[src/rtl/fir_tap_accumulator_if.sv]
// Sample/tap bus between the FIR tap accumulator and its delay line, coefficient ROM and sink.
// The slave modport is the accumulator's side; the master modport is the surrounding datapath's side.
interface fir_tap_accumulator_if;
    logic               i_sample_valid;
    logic signed [15:0] i_tap_sample;
    logic signed [15:0] i_coeff;
    logic [5:0]         o_current_count;
    logic               o_phase_63;
    logic               o_busy;
    logic [15:0]        o_filtered_sample;
    logic               o_sample_valid;
    logic               o_overrun;

    modport slave (
        input  i_sample_valid,
        input  i_tap_sample,
        input  i_coeff,
        output o_current_count,
        output o_phase_63,
        output o_busy,
        output o_filtered_sample,
        output o_sample_valid,
        output o_overrun
    );

    modport master (
        output i_sample_valid,
        output i_tap_sample,
        output i_coeff,
        input  o_current_count,
        input  o_phase_63,
        input  o_busy,
        input  o_filtered_sample,
        input  o_sample_valid,
        input  o_overrun
    );
endinterface

[src/rtl/fir_tap_accumulator.sv]
// 64-tap serial FIR multiply-accumulate: one tap per cycle, Q1.15 in, saturated Q1.15 out.
// Optional macro FIR_ROUND_EN selects round-half-up instead of truncation on output.
module fir_tap_accumulator (
    input logic                  clk,
    input logic                  rst,
    fir_tap_accumulator_if.slave bus
);

    typedef enum logic [1:0] {
        IDLE   = 2'd0,
        RUN    = 2'd1,
        DRAIN1 = 2'd2,
        DRAIN2 = 2'd3
    } state_t;

`ifdef FIR_ROUND_EN
    localparam logic signed [39:0] ROUND_BIAS = 40'sd16384;
`else
    localparam logic signed [39:0] ROUND_BIAS = 40'sd0;
`endif
    localparam logic signed [39:0] SAT_POS = 40'sd1073709056;
    localparam logic signed [39:0] SAT_NEG = -40'sd1073741824;

    state_t             state_r;
    state_t             state_s;
    logic [5:0]         count_r;
    logic [5:0]         count_s;
    logic               busy_r;
    logic               start_s;
    logic               phase_63_s;
    logic signed [31:0] tap_ext_s;
    logic signed [31:0] coeff_ext_s;
    logic signed [31:0] prod_r;
    logic               prod_valid_r;
    logic               prod_first_r;
    logic signed [39:0] prod_ext_s;
    logic signed [39:0] acc_r;
    logic signed [39:0] rounded_s;
    logic [15:0]        filtered_r;
    logic               sample_valid_r;
    logic               overrun_r;

    // Clamp a Q10.30 accumulator value into Q1.15.
    function automatic logic [15:0] sat_q15(input logic signed [39:0] v);
        logic [15:0] res;
        if (v > SAT_POS) begin
            res = 16'h7FFF;
        end else if (v < SAT_NEG) begin
            res = 16'h8000;
        end else begin
            res = v[30:15];
        end
        return res;
    endfunction

    assign start_s     = bus.i_sample_valid && (state_r == IDLE);
    assign phase_63_s  = (state_r == RUN) && (count_r == 6'd63);
    assign tap_ext_s   = {{16{bus.i_tap_sample[15]}}, bus.i_tap_sample};
    assign coeff_ext_s = {{16{bus.i_coeff[15]}}, bus.i_coeff};
    assign prod_ext_s  = {{8{prod_r[31]}}, prod_r};
    assign rounded_s   = acc_r + ROUND_BIAS;

    // Next-state and tap index sequencing.
    always_comb begin
        state_s = state_r;
        count_s = count_r;
        case (state_r)
            IDLE: begin
                if (start_s) begin
                    state_s = RUN;
                    count_s = 6'd0;
                end else begin
                    state_s = IDLE;
                end
            end
            RUN: begin
                // 63 + 1 wraps to 0, leaving the index ready for the next frame
                count_s = count_r + 6'd1;
                if (count_r == 6'd63) begin
                    state_s = DRAIN1;
                end else begin
                    state_s = RUN;
                end
            end
            DRAIN1: begin
                state_s = DRAIN2;
            end
            DRAIN2: begin
                state_s = IDLE;
            end
            default: begin
                state_s = IDLE;
                count_s = 6'd0;
            end
        endcase
    end

    // State, tap index and busy flag registers.
    always_ff @(posedge clk) begin
        if (rst) begin
            state_r <= IDLE;
            count_r <= 6'd0;
            busy_r  <= 1'b0;
        end else begin
            state_r <= state_s;
            count_r <= count_s;
            busy_r  <= (state_s != IDLE);
        end
    end

    // Pipelined tap product; the first-tap marker tells the accumulator to load.
    always_ff @(posedge clk) begin
        if (rst) begin
            prod_r       <= 32'sd0;
            prod_valid_r <= 1'b0;
            prod_first_r <= 1'b0;
        end else if (state_r == RUN) begin
            prod_r       <= tap_ext_s * coeff_ext_s;
            prod_valid_r <= 1'b1;
            prod_first_r <= (count_r == 6'd0);
        end else begin
            prod_r       <= prod_r;
            prod_valid_r <= 1'b0;
            prod_first_r <= 1'b0;
        end
    end

    // 40-bit accumulator gives 8 guard bits over 64 full-scale products.
    always_ff @(posedge clk) begin
        if (rst) begin
            acc_r <= 40'sd0;
        end else if (prod_valid_r) begin
            if (prod_first_r) begin
                acc_r <= prod_ext_s;
            end else begin
                acc_r <= acc_r + prod_ext_s;
            end
        end else begin
            acc_r <= acc_r;
        end
    end

    // Result register and completion pulse; the accumulator is final during DRAIN2.
    always_ff @(posedge clk) begin
        if (rst) begin
            filtered_r     <= 16'h0000;
            sample_valid_r <= 1'b0;
        end else if (state_r == DRAIN2) begin
            filtered_r     <= sat_q15(rounded_s);
            sample_valid_r <= 1'b1;
        end else begin
            filtered_r     <= filtered_r;
            sample_valid_r <= 1'b0;
        end
    end

    // Sticky overrun: a start request arriving while a frame is in flight.
    always_ff @(posedge clk) begin
        if (rst) begin
            overrun_r <= 1'b0;
        end else if (bus.i_sample_valid && busy_r) begin
            overrun_r <= 1'b1;
        end else begin
            overrun_r <= overrun_r;
        end
    end

    assign bus.o_current_count   = count_r;
    assign bus.o_phase_63        = phase_63_s;
    assign bus.o_busy            = busy_r;
    assign bus.o_filtered_sample = filtered_r;
    assign bus.o_sample_valid    = sample_valid_r;
    assign bus.o_overrun         = overrun_r;

endmodule
[src/flat_wrapper.sv]
// flat-port wrapper written by rule: the top's interface ports become plain ports
module fir_tap_accumulator_flat 
  (clk, rst, bus_i_sample_valid, bus_i_tap_sample, bus_i_coeff, bus_o_current_count, bus_o_phase_63, bus_o_busy, bus_o_filtered_sample, bus_o_sample_valid, bus_o_overrun);
  fir_tap_accumulator_if bus_i ();
  input logic clk;
  input logic rst;
  input wire logic [$bits(bus_i.i_sample_valid)-1:0] bus_i_sample_valid;
  input wire logic [$bits(bus_i.i_tap_sample)-1:0] bus_i_tap_sample;
  input wire logic [$bits(bus_i.i_coeff)-1:0] bus_i_coeff;
  output wire logic [$bits(bus_i.o_current_count)-1:0] bus_o_current_count;
  output wire logic [$bits(bus_i.o_phase_63)-1:0] bus_o_phase_63;
  output wire logic [$bits(bus_i.o_busy)-1:0] bus_o_busy;
  output wire logic [$bits(bus_i.o_filtered_sample)-1:0] bus_o_filtered_sample;
  output wire logic [$bits(bus_i.o_sample_valid)-1:0] bus_o_sample_valid;
  output wire logic [$bits(bus_i.o_overrun)-1:0] bus_o_overrun;
  assign bus_i.i_sample_valid = bus_i_sample_valid;
  assign bus_i.i_tap_sample = bus_i_tap_sample;
  assign bus_i.i_coeff = bus_i_coeff;
  assign bus_o_current_count = bus_i.o_current_count;
  assign bus_o_phase_63 = bus_i.o_phase_63;
  assign bus_o_busy = bus_i.o_busy;
  assign bus_o_filtered_sample = bus_i.o_filtered_sample;
  assign bus_o_sample_valid = bus_i.o_sample_valid;
  assign bus_o_overrun = bus_i.o_overrun;
  fir_tap_accumulator u_core (.clk(clk), .rst(rst), .bus(bus_i));
endmodule
[config.mk]
export PLATFORM = ihp-sg13g2
export DESIGN_NAME = fir_tap_accumulator_flat
export DESIGN_NICKNAME = d
export VERILOG_FILES = /design/src/rtl/fir_tap_accumulator_if.sv /design/src/rtl/fir_tap_accumulator.sv /design/src/flat_wrapper.sv
export SDC_FILE = /design/constraint.sdc
export NUM_CORES = 1
export LEC_CHECK = 0
export BUFFER_PORTS_ARGS = -buffer_cell sg13g2_buf_4
export CORE_MARGIN = 20
export CORE_UTILIZATION = 50
export DETAILED_ROUTE_END_ITERATION = 8
export MAX_ROUTING_LAYER = Metal4
export PLACE_DENSITY = 0.74
export RECOVER_POWER = 25
export SYNTH_ARGS = -nofsm -noshare
export SYNTH_HDL_FRONTEND = slang
export SYNTH_SLANG_ARGS = --single-unit
[constraint.sdc]
create_clock -name clk -period 13.7 [get_ports clk]
set_input_delay 2.74 -clock clk [delete_from_list [all_inputs] [get_ports clk]]
set_output_delay 2.74 -clock clk [all_outputs]
set_load 0.005 [all_outputs]
# ---- After elaboration in Yosys (flattened, before gate mapping)
# Cells that the tools add are included.
dict set report totals {
  reg_bits 101
  in_bits 35
  out_inout_bits 26
}
dict set report op_classes {
  addsub 2
  multipliers 1
  magnitude_cmp 2
  n_eq_ne 5
  n_mux 10
  bitwise_logic 1
  reduce_logical 9
}
# op n
set ops {}
lappend ops {{$add A40 B32 Y40} 1}
lappend ops {{$gt A40 B31 Y1 const B} 1}
lappend ops {{$lt A40 B31 Y1 const B} 1}
lappend ops {{$mux W40} 1}
lappend ops {{$mul A16 B16 Y32} 1}
lappend ops {{$mux W16} 2}
lappend ops {{$pmux W6 S2} 1}
lappend ops {{$pmux W2 S4} 1}
lappend ops {{$add A6 B1 Y6 const B} 1}
lappend ops {{$eq A6 B6 Y1 const B} 1}
lappend ops {{$logic_not A6 Y1} 1}
lappend ops {{$mux W6} 1}
lappend ops {{$eq A2 B2 Y1 const B} 2}
lappend ops {{$reduce_bool A2 Y1} 2}
lappend ops {{$logic_and A1 B1 Y1} 3}
lappend ops {{$mux W1} 3}
lappend ops {{$eq A2 B1 Y1 const B} 1}
lappend ops {{$logic_not A2 Y1} 1}
lappend ops {{$mux W2} 1}
lappend ops {{$ne A2 B1 Y1 const B} 1}
lappend ops {{$reduce_and A2 Y1} 1}
lappend ops {{$reduce_or A2 Y1} 1}
lappend ops {{$not A1 Y1} 1}

# ---- Longest topological paths before layout
# Gate-level depths: netlist of run 1.
dict set report logic_depth {
  depth_word 5
  mapped_depth 35
  depth_no_buf 27
}

# ---- Worst setup path after synthesis of run 1
# No wires, ideal clock.
dict set report synth_timing {
  kind {input to register}
  from {input port bus_i_coeff[10]}
  to {register u_core.prod_r[28]}
  setup_time_ps 126
  t_arrival_ps 6207
  required_ps 13574
  slack_ps 7367
  cell_stages 33
  n_path_buf 6
  path_cell_list {buf_4 nand2_2 xor2_1 xor2_1 xor2_1 nor2b_1 buf_2 nor4_1 or4_1 buf_1 a21oi_1 nor4_1 a221oi_1 and2_1 buf_4 and4_1 o21ai_1 a221oi_1 a21oi_2 o21ai_1 a21oi_2 or2_1 buf_2 and2_1 buf_2 a21o_1 a221oi_1 nand3b_1 a221oi_1 nor2b_1 xnor2_1 nand2_1 a21oi_1}
}
dict set report synth_between {
  elab_chain_len 1
}
# item line_no
set synth_lines {}
lappend synth_lines {{start: declaration} flat_wrapper.sv:9} ;# input wire logic [$bits(bus_i.i_coeff)-1:0] bus_i_coeff;
lappend synth_lines {{$mul A16 B16 Y32} fir_tap_accumulator.sv:118} ;# prod_r <= tap_ext_s * coeff_ext_s;
lappend synth_lines {{end signal: assignment} fir_tap_accumulator.sv:118}
lappend synth_lines {{end signal: assignment} fir_tap_accumulator.sv:122} ;# prod_r <= prod_r;
lappend synth_lines {{end: declaration} fir_tap_accumulator.sv:33} ;# logic signed [31:0] prod_r;
# No other way between the ends.
# A chain may end at the register's enable or synchronous reset.

# ---- Final worst setup path of run 1
dict set report layout_timing {
  from {input port bus_i_tap_sample[7]}
  to {register u_core.prod_r[29]}
}
dict set report layout_between {
  elab_chain_len 1
}
# item line_no
set layout_lines {}
lappend layout_lines {{start: declaration} flat_wrapper.sv:8} ;# input wire logic [$bits(bus_i.i_tap_sample)-1:0] bus_i_tap_sample;
lappend layout_lines {{$mul A16 B16 Y32} fir_tap_accumulator.sv:118}
# No other way between the ends.

==> reports/metrics.cfg, run 1 <==
[status]
status=complete, but fails checks
violations=fanout limit

[run]
maxCapViolations=0

[drt]
remaining_drc_errors=0
dr_total_vias=21382
dr.pass1.iters=5
drt-total-wl_um=74500
routedWlPerCell_um=21.7
drtIter0Drc=1120
via_per_inst=6.21
postRouteAntennaNets=0

[global_routing]
antenna_found_initial=0
grt_max_degree=17
grt_use_total_pct=13.5
grt_pass1_wl_um=121000
grt_overflow=0
first_global_vias=20595

[placed_design]
gp_congestion=0.619
dpl.hpwl_um=61900
port_buffers=60

[timing]
layout_min_cycle_time_ns=7.10
fin_tns_setup_ns=0
maxSlewHeadroom_pct=81.7
rsz0062_at_grt=no
period_share_pct=51.8
finClkSkew_ns=0.00574
maxSlewViolCount=0
hold_viol=0
setup_viol=0
fmax_mhz=141
tightest_slew_ns=0.458
drv_fanout=1

[worst_setup_path]
critPathSlowestCell=o21ai_1
crit_path_end_kind=flip-flop
critPathArrivalTime_ns=7.28
critPathMaxFanout=7
cp.required_ns=13.88
crit_path_frequent_cell=o21ai_1
crit_type=primary input to flip-flop
startpoint_type=primary input
max_stage_delay_ns=0.33

[layout]
mostFrequentLayoutCells=nand2_1, xnor2_1, o21ai_1
layout_commonest_cell=nand2_1
num_antenna_cells=0
final_layout_size_suffix_gt1_share_pct=2.76
fin_nets=3467
syn_to_final_growth_pct=1.84

[synth]
synthTopCellsByArea=xnor2_1, dfrbpq_1, nand2_1
yosysSeqAreaShare_pct=13.2
ys_types=37
syn_area_per_cell_um2=11.0
syn_area_um2=37600
synth-main-ff-cell=dfrbpq_1
synth-warning-count=1
synth_top_area_share_pct=15.3
syn_inst=3403
ys_seq_elements=101
synth_largest_area_cell=xnor2_1

[clock_network]
clk_pin_slew_ns=0.03
holdBufCountCts=0
clock_latency_ns=0.30
cts_root_buf=buf_8
cts_tree=done
clockBufferDepth=2
cts_resized=0
cts_sinks=101
numCtsBuffers=17
postCtsSetupBuffers=0
cts_htree_levels=4

[min_path]
hp-class=flip-flop to flip-flop

[floorplan]
die_area_um2=98700
die_y_um=314
tap_cells=0
coreArea_um2=73400
io_pins=61
num_rows=71
initial_core_util_pct=51.2
dieWidth_um=314

[power_and_ir_drop]
finalPower_mw=3.16
ir_worst_vdd_uv=5040
power.density_nw_per_um2=82.6
power.leakage_nw=2320

==> power by group <==
group          total [mW]  switching, mW  internal [mW]
logic                2.40           1.40           1.00
registers           0.492         0.0339          0.458
clock network       0.267         0.0878          0.177
==> flip-flops by register name, summed over array words and instances, names as in the netlist <==
register / flops
u_core.prod_r: 32
u_core.prod_valid_r: 1
u_core.bus.o_overrun: 1
u_core.bus.o_filtered_sample: 16
u_core.bus.o_current_count: 6
u_core.state_r: 2
u_core.bus.o_busy: 1
u_core.acc_r: 40
u_core.bus.o_sample_valid: 1
u_core.prod_first_r: 1
==> worst max-delay path: cells and delay by family <==
family                 cells  cell delay, ns
AO/OA/AOI/OAI             17            2.20
XOR/XNOR                   4            0.75
buffers and inverters      4            0.59
multiplexers               1            0.18
AND/OR/NAND/NOR            5            0.79
==> synth_stat cells (all sizes together), types with 47 or more instances <==
master    n
nand2   507
xnor2   397
buf     354
o21ai   350
nor2    302
a21oi   279
xor2    146
inv     106
a22oi   105
dfrbpq  101
and2     98
or2      93
a21o     86
nor3     82
nand2b   69
nand3    68
mux2     48
nand4    47
==> through the flow <==
step	area (um2)	instances	utilization, %	setup slack (ns)	hold WS, ns
3_3_place_gp	37500	3413	51.0	6.47	0.276
6_report	38300	3441	52.1	6.60	0.286
2_1_floorplan	38300	3503	-	7.37	0.269
3_5_place_dp	37500	3413	51.0	6.34	0.281
4_1_cts	38300	3441	52.1	6.67	0.290
5_1_grt	38300	3441	52.1	6.20	0.311
==> worst paths after layout <==
kind,from,end,slack (ns),depth (start not counted)
max,bus_i_tap_sample[7],u_core.prod_r[29],6.60,31
max reg2reg,u_core.acc_r[0],u_core.acc_r[34],9.09,27
min reg2reg,u_core.bus.o_overrun,u_core.bus.o_overrun,0.29,2
min,u_core.bus.o_overrun,u_core.bus.o_overrun,0.29,2
==> final cells by class <==
class                           instances  area [um2]
Fill cell                            4573       35200
Multi-Input combinational cell       2841       28900
Sequential cell                       101        4950
Timing Repair Buffer                  264        2340
Clock buffer                           17         749
Tie cell                              101         733
Inverter                              106         577
Clock inverter                         11        59.9
==> layer usage <==
metal / wire length, um / global-route usage, % / vias to the layer above
Metal1: - / - / 11318
Metal3: 33200 / 16.0 / 544
Metal5: 0 / - / -
Metal4: 3470 / 0.121 / 0
Metal2: 37800 / 23.7 / 9520
==> kinds of logic after synthesis <==
logic type	count (synthesis)	share of synthesized area, %
and+or+nand+nor	1395	31.0
other	1	0.0193
AOI/OAI and AO/OA	855	22.5
DFF	101	13.2
xor gates and xnor gates	543	21.0
buffers and inverters	460	10.0
muxes	48	2.32
(Power assumes the default switching activity.)
==> run 2: changes to the inputs <==
--- a/config.mk
+++ b/config.mk
@@ -10,7 +10,7 @@
 export CORE_UTILIZATION = 50
 export DETAILED_ROUTE_END_ITERATION = 8
 export MAX_ROUTING_LAYER = Metal4
-export PLACE_DENSITY = 0.74
+export PLACE_DENSITY = 0.76
 export RECOVER_POWER = 25
 export SYNTH_ARGS = -nofsm -noshare
 export SYNTH_HDL_FRONTEND = slang
==> constraint.sdc (replaced) <==
create_clock -name clk -period 6.1 [get_ports clk]
set_input_delay 1.22 -clock clk [delete_from_list [all_inputs] [get_ports clk]]
set_output_delay 1.22 -clock clk [all_outputs]
set_load 0.005 [all_outputs]
==> run 2 against run 1 <==
Compared with the run above:
- the run still ends with fanout limit unresolved
- register-to-register slack lost 7.5 ns
- die area is the same
- hold slack improved by 0.00068 ns
- total power is 120% higher
- global-route usage shrank 0.68 points
- combinational power increased by 120%
- final cell count shrank 0.12%
- wire length fell by 3.8%
- first-iteration DRC count decreased by 1.9%
- sequential share of layout area barely moved
==> reports/metrics.cfg, run 2 (same netlist as run 1, synthesis figures left out) <==
[clock_network]
postCtsSetupBuffers=0  ; unchanged
clock_latency_ns=0.31  ; about the same
numCtsBuffers=17  ; unchanged
cts_htree_levels=4  ; unchanged
cts_sinks=101  ; unchanged
holdBufCountCts=0  ; unchanged
cts_root_buf=buf_8
clockBufferDepth=2  ; unchanged
clk_pin_slew_ns=0.03  ; about the same
cts_resized=0  ; unchanged
cts_tree=done

[timing]
layout_min_cycle_time_ns=5.41
setup_viol=0  ; unchanged
tightest_slew_ns=0.527  ; +0.0689 ns
worst_slack_ns=0.686  ; -5.92 ns
finClkSkew_ns=0.0151  ; +0.00940 ns
maxSlewHeadroom_pct=79.0  ; -2.7 points
drv_fanout=1  ; unchanged
fin_tns_setup_ns=0  ; unchanged
period_share_pct=88.8
fmax_mhz=185
rsz0062_at_grt=no
hold_viol=0  ; unchanged
maxSlewViolCount=0  ; unchanged

[power_and_ir_drop]
power.density_nw_per_um2=185  ; +120%
ir_worst_vdd_uv=7320  ; +45%
power.leakage_nw=2320  ; about the same

[worst_setup_path]
startpoint_type=primary input
r2r_setup_slack_ns=1.56  ; -7.53 ns
critPathMaxFanout=7  ; unchanged
r2r_start=u_core.prod_r[1]
cp.required_ns=6.27  ; -7.61 ns
critPathLaunch=bus_i_coeff[1]
reg2reg_depth=27  ; unchanged
max_stage_delay_ns=0.28  ; -0.05 ns
crit_path_frequent_cell=o21ai_1
crit_type=primary input to flip-flop
crit_path_end_kind=flip-flop
critPathArrivalTime_ns=5.58  ; -1.70 ns
critPathSlowestCell=a22oi_1
r2r-end=u_core.acc_r[34]

[layout]
final_layout_size_suffix_gt1_share_pct=2.88  ; +0.12 points
layout_commonest_cell=nand2_1
regMostFlops=u_core.acc_r
num_antenna_cells=0  ; unchanged
largest_register_ffs=40  ; unchanged
fin_nets=3463  ; -0.12%
syn_to_final_growth_pct=1.80  ; about the same
mostFrequentLayoutCells=nand2_1, xnor2_1, o21ai_1

[drt]
dr_total_vias=21328  ; -0.25%
routedWlPerCell_um=20.8  ; -3.7%
dr.pass1.iters=5  ; unchanged
drtIter0Drc=1099  ; -1.9%
drt-total-wl_um=71600  ; -3.8%
remaining_drc_errors=0  ; unchanged
via_per_inst=6.21  ; -0.14%
postRouteAntennaNets=0  ; unchanged

[placed_design]
gp_congestion=0.615  ; -0.77%
place_ws_ns=0.500  ; -5.84 ns
port_buffers=60  ; unchanged
dpl.hpwl_um=59800  ; -3.5%

[global_routing]
grt_use_total_pct=12.8  ; -0.68 points
grtUsagemetal4_pct=0.0908  ; -0.030 points
metal3_usage_pct=15.4  ; -0.60 points
grt_pass1_wl_um=116000  ; -4.1%
grtUsagemetal2_pct=22.2  ; -1.4 points
grt_max_degree=17  ; unchanged
top_usage_layer=Metal2
grt_overflow=0  ; unchanged
antenna_found_initial=0  ; unchanged
first_global_vias=20344  ; -1.2%

[status]
status=complete, but fails checks
violations=fanout limit

[min_path]
min_from=u_core.bus.o_overrun
holdPathEnd=u_core.bus.o_overrun
hold_path_depth=2  ; unchanged
hp-class=flip-flop to flip-flop

[floorplan]
tap_cells=0  ; unchanged
initial_core_util_pct=51.2  ; unchanged
die_area_um2=98700  ; unchanged
num_rows=71  ; unchanged
io_pins=61  ; unchanged
dieWidth_um=314  ; unchanged
coreArea_um2=73400  ; unchanged
die_y_um=314  ; unchanged

[run]
maxCapViolations=0  ; unchanged

[run 2: layout make-up]
| type | instances | area (um2) |
|---|---|---|
| fillers | 4568 | 35200 |
| repair buffers | 260 | 2320 |
| flip-flops and latches | 101 | 4950 |
| clock buffers | 17 | 749 |
| tie cells | 101 | 733 |
| multi-input cells | 2841 | 28900 |
| inverters | 106 | 577 |
| clock inverters | 11 | 59.9 |
[run 2: worst max path at each step]
stage                                   end  slack (ns)  depth (start not counted)
after floorplan           u_core.prod_r[28]        1.29                         33
after global placement    u_core.prod_r[29]        0.53                         31
after detailed placement  u_core.prod_r[29]        0.50                         30
after CTS                 u_core.prod_r[29]        0.80                         31
after global routing      u_core.prod_r[29]        0.27                         30
final                     u_core.prod_r[29]        0.69                         30
[run 2: power by group]
part	internal (mW)	switching, mW
logic	2.25	3.13
clock network	0.398	0.204
registers	1.03	0.0765
[run 2: layer usage]
layer	wire, um	vias to the layer above
Metal1	-	11303
Metal2	36100	9492
Metal3	32400	533
Metal4	3080	0
Metal5	0	-
[run 2: through the flow]
| stage | utilization, % | power (mW) | hold slack [ns] | instances | instance area [um2] |
|---|---|---|---|---|---|
| global placement | 51.0 | 6.37 | 0.277 | 3409 | 37500 |
| finish | 52.1 | 7.10 | 0.286 | 3437 | 38300 |
| CTS | 52.1 | 7.08 | 0.292 | 3437 | 38300 |
| floorplan | - | 5.73 | 0.269 | 3503 | 38300 |
| detailed placement | 51.0 | 6.46 | 0.283 | 3409 | 37500 |
| global route | 52.1 | 7.76 | 0.304 | 3437 | 38300 |
[run 2: worst max-delay path: cells and delay by family]
family,cells,cell delay [ns]
AO/OA/AOI/OAI,16,2.09
XOR/XNOR,4,0.84
buffers and inverters,4,0.61
AND/OR/NAND/NOR,6,0.83
==> run 3: changes to the inputs <==
--- a/config.mk
+++ b/config.mk
@@ -12,6 +12,7 @@
 export MAX_ROUTING_LAYER = Metal4
 export PLACE_DENSITY = 0.76
 export RECOVER_POWER = 25
+export REMOVE_ABC_BUFFERS = 1
 export SYNTH_ARGS = -nofsm -noshare
 export SYNTH_HDL_FRONTEND = slang
 export SYNTH_SLANG_ARGS = --single-unit
==> run 3 against run 2 <==
Compared with the run above:
- the flow still finishes with violations (fanout limit)
- final cell count about the same
- critical path type unchanged
- largest power group unchanged
- clock power about the same
- setup slack improved by 0.036 ns
- fmax increased by 0.68%
- cell area about the same
- sequential share of layout area about the same
- total power decreased by 1.4%
- critical path depth increased by 1
- flip-flop and latch count unchanged
- combinational power decreased by 2%
- highest routed layer unchanged
==> reports/metrics.cfg, run 3 (same netlist as run 1, synthesis figures left out) <==
[timing]
finClkSkew_ns=0.0102  ; -0.00496 ns
fin_tns_setup_ns=0  ; unchanged
worst_slack_ns=0.722  ; +0.0363 ns
tightest_slew_ns=0.512  ; -0.0158 ns
fmax_mhz=186  ; +0.68%
setup_viol=0  ; unchanged
hold_viol=0  ; unchanged
period_share_pct=88.2  ; -0.60 points
drv_fanout=1  ; unchanged
maxSlewHeadroom_pct=79.6  ; +0.63 points
maxSlewViolCount=0  ; unchanged
layout_min_cycle_time_ns=5.38  ; -0.0363 ns
rsz0062_at_grt=no

[drt]
routedWlPerCell_um=20.7  ; -0.72%
dr.pass1.iters=5  ; unchanged
drt-total-wl_um=71200  ; -0.66%
drtIter0Drc=1000  ; -9.0%
remaining_drc_errors=0  ; unchanged
via_per_inst=6.19  ; -0.23%
dr_total_vias=21292  ; -0.17%
postRouteAntennaNets=0  ; unchanged

[worst_setup_path]
critPathArrivalTime_ns=5.55  ; -0.03 ns
crit_path_end_kind=flip-flop
r2r_setup_slack_ns=1.56  ; about the same
critPathSlowestCell=xnor2_1
reg2reg_depth=28  ; +3.7%
critPathMaxFanout=8  ; +1
r2r-end=u_core.acc_r[34]
startpoint_type=primary input
crit_path_frequent_cell=o21ai_1
r2r_start=u_core.prod_r[1]
cp.required_ns=6.27  ; about the same
endpoint=u_core.prod_r[29]
crit_type=primary input to flip-flop
critPathLaunch=bus_i_tap_sample[2]
max_stage_delay_ns=0.27  ; about the same

[clock_network]
cts_tree=done
numCtsBuffers=17  ; unchanged
cts_root_buf=buf_8
cts_htree_levels=4  ; unchanged
clock_latency_ns=0.30  ; about the same
clockBufferDepth=2  ; unchanged
postCtsSetupBuffers=0  ; unchanged
holdBufCountCts=0  ; unchanged
cts_resized=0  ; unchanged
clk_pin_slew_ns=0.03  ; about the same
cts_sinks=101  ; unchanged

[placed_design]
gp_congestion=0.606  ; -1.4%
place_ws_ns=0.463  ; -0.0363 ns
port_buffers=60  ; unchanged
dpl.hpwl_um=59200  ; -0.94%

[status]
status=complete, but fails checks
violations=fanout limit

[layout]
num_antenna_cells=0  ; unchanged
final_layout_size_suffix_gt1_share_pct=2.59  ; -0.29 points
largest_register_ffs=40  ; unchanged
regMostFlops=u_core.acc_r
fin_nets=3465  ; +0.058%
layout_commonest_cell=nand2_1
utilization_pct=52.1  ; about the same
syn_to_final_growth_pct=1.82  ; about the same
mostFrequentLayoutCells=nand2_1, xnor2_1, o21ai_1

[global_routing]
antenna_found_initial=0  ; unchanged
grt_use_total_pct=12.7  ; -0.098 points
grt_max_degree=17  ; unchanged
first_global_vias=20321  ; -0.11%
grt_pass1_wl_um=116000  ; -0.64%
grt_overflow=0  ; unchanged

[power_and_ir_drop]
power.density_nw_per_um2=183  ; -1.4%
power.leakage_nw=2320  ; +0.17%
ir_worst_vdd_uv=14800  ; +100%

[floorplan]
die_y_um=314  ; unchanged
tap_cells=0  ; unchanged
die_area_um2=98700  ; unchanged
coreArea_um2=73400  ; unchanged
dieWidth_um=314  ; unchanged
num_rows=71  ; unchanged
initial_core_util_pct=51.2  ; unchanged
io_pins=61  ; unchanged

[min_path]
hp-class=flip-flop to flip-flop

[run]
maxCapViolations=0  ; unchanged

[run 3: cell types whose count changed in the layout (fill, tap and decap cells not counted), sizes merged]
cell	change
dlygate4sd2	+5
buf	-3
[run 3: metrics by stage]
| stage | hold WS, ns | std cells | power (mW) | instance area (um2) |
|---|---|---|---|---|
| 2_1_floorplan | 0.268 | 3149 | 5.48 | 35100 |
| 3_3_place_gp | 0.279 | 3411 | 6.29 | 37500 |
| 3_5_place_dp | 0.293 | 3411 | 6.36 | 37500 |
| 4_1_cts | 0.302 | 3439 | 6.99 | 38300 |
| 5_1_grt | 0.305 | 3439 | 7.66 | 38300 |
| 6_report | 0.293 | 3439 | 7.00 | 38300 |
[run 3: worst min-delay path by stage]
stage	from	end	slack (ns)	cells after the start
CTS	u_core.bus.o_filtered_sample[2]	u_core.bus.o_filtered_sample[2]	0.30	2
finish	u_core.bus.o_filtered_sample[2]	u_core.bus.o_filtered_sample[2]	0.29	2
detailed placement	u_core.bus.o_filtered_sample[2]	u_core.bus.o_filtered_sample[2]	0.29	2
global route	u_core.bus.o_filtered_sample[2]	u_core.bus.o_filtered_sample[2]	0.31	2
global placement	u_core.bus.o_overrun	u_core.bus.o_overrun	0.28	2
floorplan	u_core.bus.o_overrun	u_core.bus.o_overrun	0.27	2
[run 3: layout make-up]
class / instances / area [um2]
Clock buffer: 17 / 749
Clock inverter: 11 / 59.9
Fill cell: 4545 / 35200
Inverter: 106 / 577
Multi-Input combinational cell: 2841 / 28900
Sequential cell: 101 / 4950
Tie cell: 101 / 733
Timing Repair Buffer: 262 / 2330
[run 3: worst max-delay path, delay by kind of cell]
family	cells	cell delay [ns]
xor gates and xnor gates	3	0.66
and+or+nand+nor	7	0.95
buffers and inverters	4	0.62
AOI/OAI and AO/OA	17	2.07
[run 3: per-layer routing]
metal | routed length, um | share of wire (%) | GRT usage [%]
Metal5 | 0 | 0 | -
Metal4 | 2850 | 4.0 | 0.0432
Metal3 | 32200 | 45 | 15.4
Metal2 | 36100 | 51 | 22.0
[run 3: power breakdown]
part	total (mW)	switching, mW	internal (mW)
sequential	1.10	0.0752	1.03
combinational	5.29	3.04	2.25
clock	0.605	0.205	0.398
total	7.00	3.32	3.68
